[src/rtl/sha256_digest_unloader_if.sv]
// Block-result input and digest stream bundle between the SHA-256 round bank,
// the chaining-hash accumulator and the downstream digest consumer.
interface sha256_digest_unloader_if;
  logic         init_hash;
  logic         block_done;
  logic         last_block;
  logic [255:0] work_in;
  logic [255:0] hash_state;
  logic         busy;
  logic         overrun;
  logic         dout_valid;
  logic         dout_ready;
  logic [31:0]  dout_data;
  logic         dout_last;

  modport master (
    output init_hash, block_done, last_block, work_in, dout_ready,
    input  hash_state, busy, overrun, dout_valid, dout_data, dout_last
  );

  modport slave (
    input  init_hash, block_done, last_block, work_in, dout_ready,
    output hash_state, busy, overrun, dout_valid, dout_data, dout_last
  );
endinterface

[src/rtl/sha256_digest_unloader.sv]
// Adds each block's final working variables into the chaining hash and
// streams the 256-bit digest as eight 32-bit words after the last block.
//
// state    | meaning
// S_IDLE   | waiting for block_done; init_hash reloads IV
// S_ACCUM  | one cycle: H += captured working variables
// S_STREAM | presenting H[idx] on the valid/ready stream
module sha256_digest_unloader #(
  parameter logic [255:0] IV = 256'h6A09E667_BB67AE85_3C6EF372_A54FF53A_510E527F_9B05688C_1F83D9AB_5BE0CD19
) (
  input logic clk,
  input logic rst,
  sha256_digest_unloader_if.slave bus
);

  typedef enum logic [1:0] {S_IDLE, S_ACCUM, S_STREAM} state_e;

  state_e       state_q;
  logic [255:0] h_q;
  logic [255:0] w_q;
  logic         last_q;
  logic [2:0]   idx_q;
  logic         busy_q;
  logic         overrun_q;
  logic         valid_q;
  logic         dlast_q;
  logic [31:0]  data_q;

  logic [255:0] h_d;
  logic [2:0]   idx_d;
  logic [31:0]  word_d;

  // Independent 32-bit lanes: carries never cross word boundaries.
  always_comb begin
    h_d = '0;
    for (int i = 0; i < 8; i++) begin
      h_d[32*i +: 32] = h_q[32*i +: 32] + w_q[32*i +: 32];
    end
  end

  assign idx_d  = idx_q + 3'd1;
  assign word_d = h_q[8'd255 - {idx_d, 5'b00000} -: 32];

  always_ff @(posedge clk or negedge rst) begin
    if (!rst) begin
      state_q   <= S_IDLE;
      h_q       <= IV;
      w_q       <= '0;
      last_q    <= 1'b0;
      idx_q     <= 3'd0;
      busy_q    <= 1'b0;
      overrun_q <= 1'b0;
      valid_q   <= 1'b0;
      dlast_q   <= 1'b0;
      data_q    <= '0;
    end else begin
      overrun_q <= bus.block_done && (state_q != S_IDLE);
      case (state_q)
        S_IDLE: begin
          if (bus.init_hash) begin
            h_q <= IV;
          end else if (bus.block_done) begin
            w_q     <= bus.work_in;
            last_q  <= bus.last_block;
            busy_q  <= 1'b1;
            state_q <= S_ACCUM;
          end
        end
        S_ACCUM: begin
          h_q <= h_d;
          if (last_q) begin
            // First beat is loaded from the freshly summed H0.
            idx_q   <= 3'd0;
            data_q  <= h_d[255:224];
            valid_q <= 1'b1;
            dlast_q <= 1'b0;
            state_q <= S_STREAM;
          end else begin
            busy_q  <= 1'b0;
            state_q <= S_IDLE;
          end
        end
        S_STREAM: begin
          if (valid_q && bus.dout_ready) begin
            if (idx_q == 3'd7) begin
              idx_q   <= 3'd0;
              data_q  <= '0;
              valid_q <= 1'b0;
              dlast_q <= 1'b0;
              busy_q  <= 1'b0;
              state_q <= S_IDLE;
            end else begin
              idx_q   <= idx_d;
              data_q  <= word_d;
              dlast_q <= (idx_d == 3'd7);
            end
          end
        end
        default: state_q <= S_IDLE;
      endcase
    end
  end

  assign bus.hash_state = h_q;
  assign bus.busy       = busy_q;
  assign bus.overrun    = overrun_q;
  assign bus.dout_valid = valid_q;
  assign bus.dout_data  = data_q;
  assign bus.dout_last  = dlast_q;

endmodule

[src/flat_wrapper.sv]
// flat-port wrapper written by rule: the top's interface ports become plain ports
module sha256_digest_unloader_flat 
#(
  parameter logic [255:0] IV = 256'h6A09E667_BB67AE85_3C6EF372_A54FF53A_510E527F_9B05688C_1F83D9AB_5BE0CD19
)
  (clk, rst, bus_init_hash, bus_block_done, bus_last_block, bus_work_in, bus_dout_ready, bus_hash_state, bus_busy, bus_overrun, bus_dout_valid, bus_dout_data, bus_dout_last);
  sha256_digest_unloader_if bus_i ();
  input logic clk;
  input logic rst;
  input wire logic [$bits(bus_i.init_hash)-1:0] bus_init_hash;
  input wire logic [$bits(bus_i.block_done)-1:0] bus_block_done;
  input wire logic [$bits(bus_i.last_block)-1:0] bus_last_block;
  input wire logic [$bits(bus_i.work_in)-1:0] bus_work_in;
  input wire logic [$bits(bus_i.dout_ready)-1:0] bus_dout_ready;
  output wire logic [$bits(bus_i.hash_state)-1:0] bus_hash_state;
  output wire logic [$bits(bus_i.busy)-1:0] bus_busy;
  output wire logic [$bits(bus_i.overrun)-1:0] bus_overrun;
  output wire logic [$bits(bus_i.dout_valid)-1:0] bus_dout_valid;
  output wire logic [$bits(bus_i.dout_data)-1:0] bus_dout_data;
  output wire logic [$bits(bus_i.dout_last)-1:0] bus_dout_last;
  assign bus_i.init_hash = bus_init_hash;
  assign bus_i.block_done = bus_block_done;
  assign bus_i.last_block = bus_last_block;
  assign bus_i.work_in = bus_work_in;
  assign bus_i.dout_ready = bus_dout_ready;
  assign bus_hash_state = bus_i.hash_state;
  assign bus_busy = bus_i.busy;
  assign bus_overrun = bus_i.overrun;
  assign bus_dout_valid = bus_i.dout_valid;
  assign bus_dout_data = bus_i.dout_data;
  assign bus_dout_last = bus_i.dout_last;
  sha256_digest_unloader #(.IV(IV)) u_core (.clk(clk), .rst(rst), .bus(bus_i));
endmodule
[config.mk]
export PLATFORM = asap7
export DESIGN_NAME = sha256_digest_unloader_flat
export DESIGN_NICKNAME = d
export VERILOG_FILES = /design/src/rtl/sha256_digest_unloader_if.sv /design/src/rtl/sha256_digest_unloader.sv /design/src/flat_wrapper.sv
export SDC_FILE = /design/constraint.sdc
export NUM_CORES = 1
export LEC_CHECK = 0
export ABC_CLOCK_PERIOD_IN_PS = 980
export BUFFER_PORTS_ARGS = -buffer_cell BUFx4_ASAP7_75t_R
export CORE_MARGIN = 1.2
export CORE_UTILIZATION = 60
export CORNER = BC
export CTS_CLUSTER_DIAMETER = 25
export DETAILED_ROUTE_END_ITERATION = 6
export GPL_ROUTABILITY_DRIVEN = 0
export PLACE_DENSITY = 0.83
export SLEW_MARGIN = 10
export SYNTH_ARGS = -nofsm -noshare
export SYNTH_HDL_FRONTEND = slang
export SYNTH_SLANG_ARGS = --single-unit
[constraint.sdc]
# times in ps, capacitances in fF
create_clock -name clk -period 980 [get_ports clk]
set_clock_uncertainty 15 [all_clocks]
set_input_delay 49 -clock clk [delete_from_list [all_inputs] [get_ports clk]]
set_output_delay 49 -clock clk [all_outputs]
set_load 2 [all_outputs]
==> impl_metrics.toml <==
[run_status]
outcome = "complete, but fails checks"
violations = "slew limit"

[setup_path]
rr_worst_depth = 8
worstPathArrival_ps = 696
startpoint = "u_core.state_q[0]"
rr_startpoint = "u_core.state_q[0]"
cp.required_ps = 1024
cp-start-kind = "flip-flop"
r2r_setup_slack_ps = 329
criticalPathCategory = "flip-flop to flip-flop"
critPathCaptureType = "flip-flop"
critPathCapture = "u_core.w_q[187]"
cp_max_fo = 89
r2r_end = "u_core.w_q[187]"

[cts]
htree_levels = 2
cts.sinks = 554
numCtsBuffers = 34
cts-resized-gates = 0
insertion_delay_ps = 78
clock_path_buffers = 3
tritoncts = "done"
root_buffer = "BUFx8"
path_clk_slew_ps = 15

[global_route]
gr-total-overflow = 0
grt_max_degree = 122
grt_pass1_vias = 49168
grt_pass1_wl_um = 29310
track_usage = 0.1858

[cells_and_area]
areaGrowthSynthToFinish_pct = 20.36
nFillCells = 5079
design_area_um2 = 797.4
instances_no_fill = 6917
fin_nets = 6856
antenna_cells = 0
drive_gt1_frac = 0.4828
multi_input_area_um2 = 405.7
regArea_um2 = 210.0

[sta]
setup-violations-final = 0
slew_violations = 18
setup_ws_ps = 328.6
relSlewSlack = -0.03239
tightest_slew_ps = 330.4
timing.fmax_ghz = 1.535
timing.final.hold_violations = 0
fin_crit_ps = 651.4
finalSetupTns_ps = 0
rsz0062_at_grt = "false"
finalCritPeriodShare = 0.6647

[routing]
vias = 56413
detail-route-antenna-nets = 0
drt_iter0_markers = 1382
drt_pre_antenna_iters = 6
routed_wl_um = 20370
drc = 0
wl_per_cell_um = 2.945
viasPerCell = 8.156

[yosys]
synthTopCellsByArea = "DFFASRHQNx1 32%, XOR2x2 7.0%, AO21x1 6.2%, MAJx2 5.6%, OA21x2 5.5%"
netlist_top_cells_count = "554 x DFFASRHQNx1, 468 x AO21x1, 414 x INVx1, 357 x BUFx2, 355 x OA21x2"
synth_top_area_cell = "DFFASRHQNx1"
synthArstFlopShare = 1.000
syn-cell-area_um2 = 662.5
syn_inst = 5038
synth_ff_type = "DFFASRHQNx1"
synth.avg_cell_area_um2 = 0.1315
yosysSeqAreaShare = 0.3170
synth_cell_types = 48
yosysMostFrequentCell = "DFFASRHQNx1"
ys_seq_elements = 554
yosysWarningCount = 1
yosysTopAreaCellShare = 0.3170

[run]
drv_cap = 0

[floorplan]
rows = 122
die_y_um = 35.63
ioPinCount = 554
coreArea_um2 = 1092
die_area_um2 = 1269
fp.dieW_um = 35.63
initial_core_util = 0.6066

[power_and_ir_drop]
total_power_uw = 7004
p_leak_uw = 0.5064
peakVddDrop_uv = 3622
p_per_area_nw_per_um2 = 8783

[place]
dp_hpwl_um = 14750
dp_cells = 6094
place_area_um2 = 726.6
place_ws_ps = 394.1
portBuffers = 553

[min_path]
hold_class = "primary input to flip-flop"
-- timing repair --
| item | 4_1_cts | 5_1_grt |
|---|---|---|
| hold buffers | 758 | 0 |
| setup endpoints to repair | 0 | 0 |
| setup buffers | 0 | 0 |
| hold endpoints to repair | 349 | 0 |
-- per-layer routing --
metal,routed length (um),part of all wire,vias up,track usage
M1,-,-,19482,-
M2,5946,0.29,30757,0.4003
M3,9926,0.49,5439,0.3824
M4,3335,0.16,713,0.06686
M5,1136,0.056,20,0.06094
M6,23,0.0011,2,0
M7,3,0.00015,-,0
-- cells by family (layout without fill, tap and decap cells) --
kind of cell             count (synthesis)  after routing  synth area share
flip-flops                             554            554            0.3170
other                                    1            554        0.00006602
buffers and inverters                  795           1815           0.07086
XOR/XNOR                               474            474            0.1150
AND/OR/NAND/NOR                       1480           1480            0.2024
adder cells (fa/ha/maj)                289            289           0.05812
AO/OA/AOI/OAI                         1445           1445            0.2366
-- worst min-delay path by stage --
stage               slack [ps]                      from                       end  depth (start not counted)
detailed placement          25  u_core.bus.dout_data[24]  u_core.bus.dout_data[24]                          1
floorplan                    8                       rst  u_core.bus.hash_state[0]                          0
global route                 6           bus_work_in[50]            u_core.w_q[50]                          5
global placement            24           u_core.bus.busy           u_core.bus.busy                          1
finish                       9          bus_work_in[221]           u_core.w_q[221]                          5
CTS                          3          bus_work_in[131]           u_core.w_q[131]                          5
-- cell usage in the layout, fill, tap and decap left out, types with 14 or more instances in the layout --
cell           n
AND3x1       146
XNOR2x2      174
NOR2x1       284
AO21x1       467
NAND2x1      316
AND2x2       222
OAI21x1      177
BUFx6f        14
MAJx2        281
OR3x1        191
BUFx2        760
AO221x1       21
XOR2x2       289
AND4x1        22
DFFASRHQNx1  554
AO32x1        14
OR2x2        211
AOI21x1      109
OA21x2       355
AOI22x1       21
BUFx16f       36
OA211x2      188
INVx1        413
OR4x1         22
BUFx4        552
OA22x2        24
NAND3x1       44
TIEHIx1      554
OAI22x1       17
-- per-stage QoR --
step / hold slack, ps / util
final: 8.935 / 0.7301
after global placement: 23.71 / 0.6652
after floorplan: 8.208 / -
after detailed placement: 24.52 / 0.6652
after CTS: 3.281 / 0.7289
after global routing: 5.656 / 0.7301
-- where the power goes --
part	switching [uW]	internal (uW)
logic	2010	2550
clock network	339	375
registers	587	1140
-- sequential cells by signal, summed over array words and instances (netlist names) --
signal,count
u_core.idx_q,3
u_core.state_q,2
u_core.bus.overrun,1
u_core.bus.dout_last,1
u_core.w_q,256
u_core.last_q,1
u_core.bus.dout_valid,1
u_core.bus.busy,1
u_core.bus.hash_state,256
u_core.bus.dout_data,32
-- worst max-delay path, stage by stage (launching register included) --
cell and delay, ps:
DFFASRHQNx1 60, AND3x1 74, NAND2x1 140, INVx3 65
BUFx3 49, BUFx6f 50, NOR2x1 24, AO21x1 17
BUFx2 14
-- final cells by class --
type | instances | share of cell area
repair buffers | 1340 | 0.1456
multi-input cells | 3688 | 0.5087
inverters | 414 | 0.02275
flip-flops and latches | 554 | 0.2634
clock buffers | 46 | 0.01598
well taps | 306 | 0.01119
tie cells | 554 | 0.03039
clock inverters | 15 | 0.001956
No activity file was read; power rests on OpenSTA's default activity.
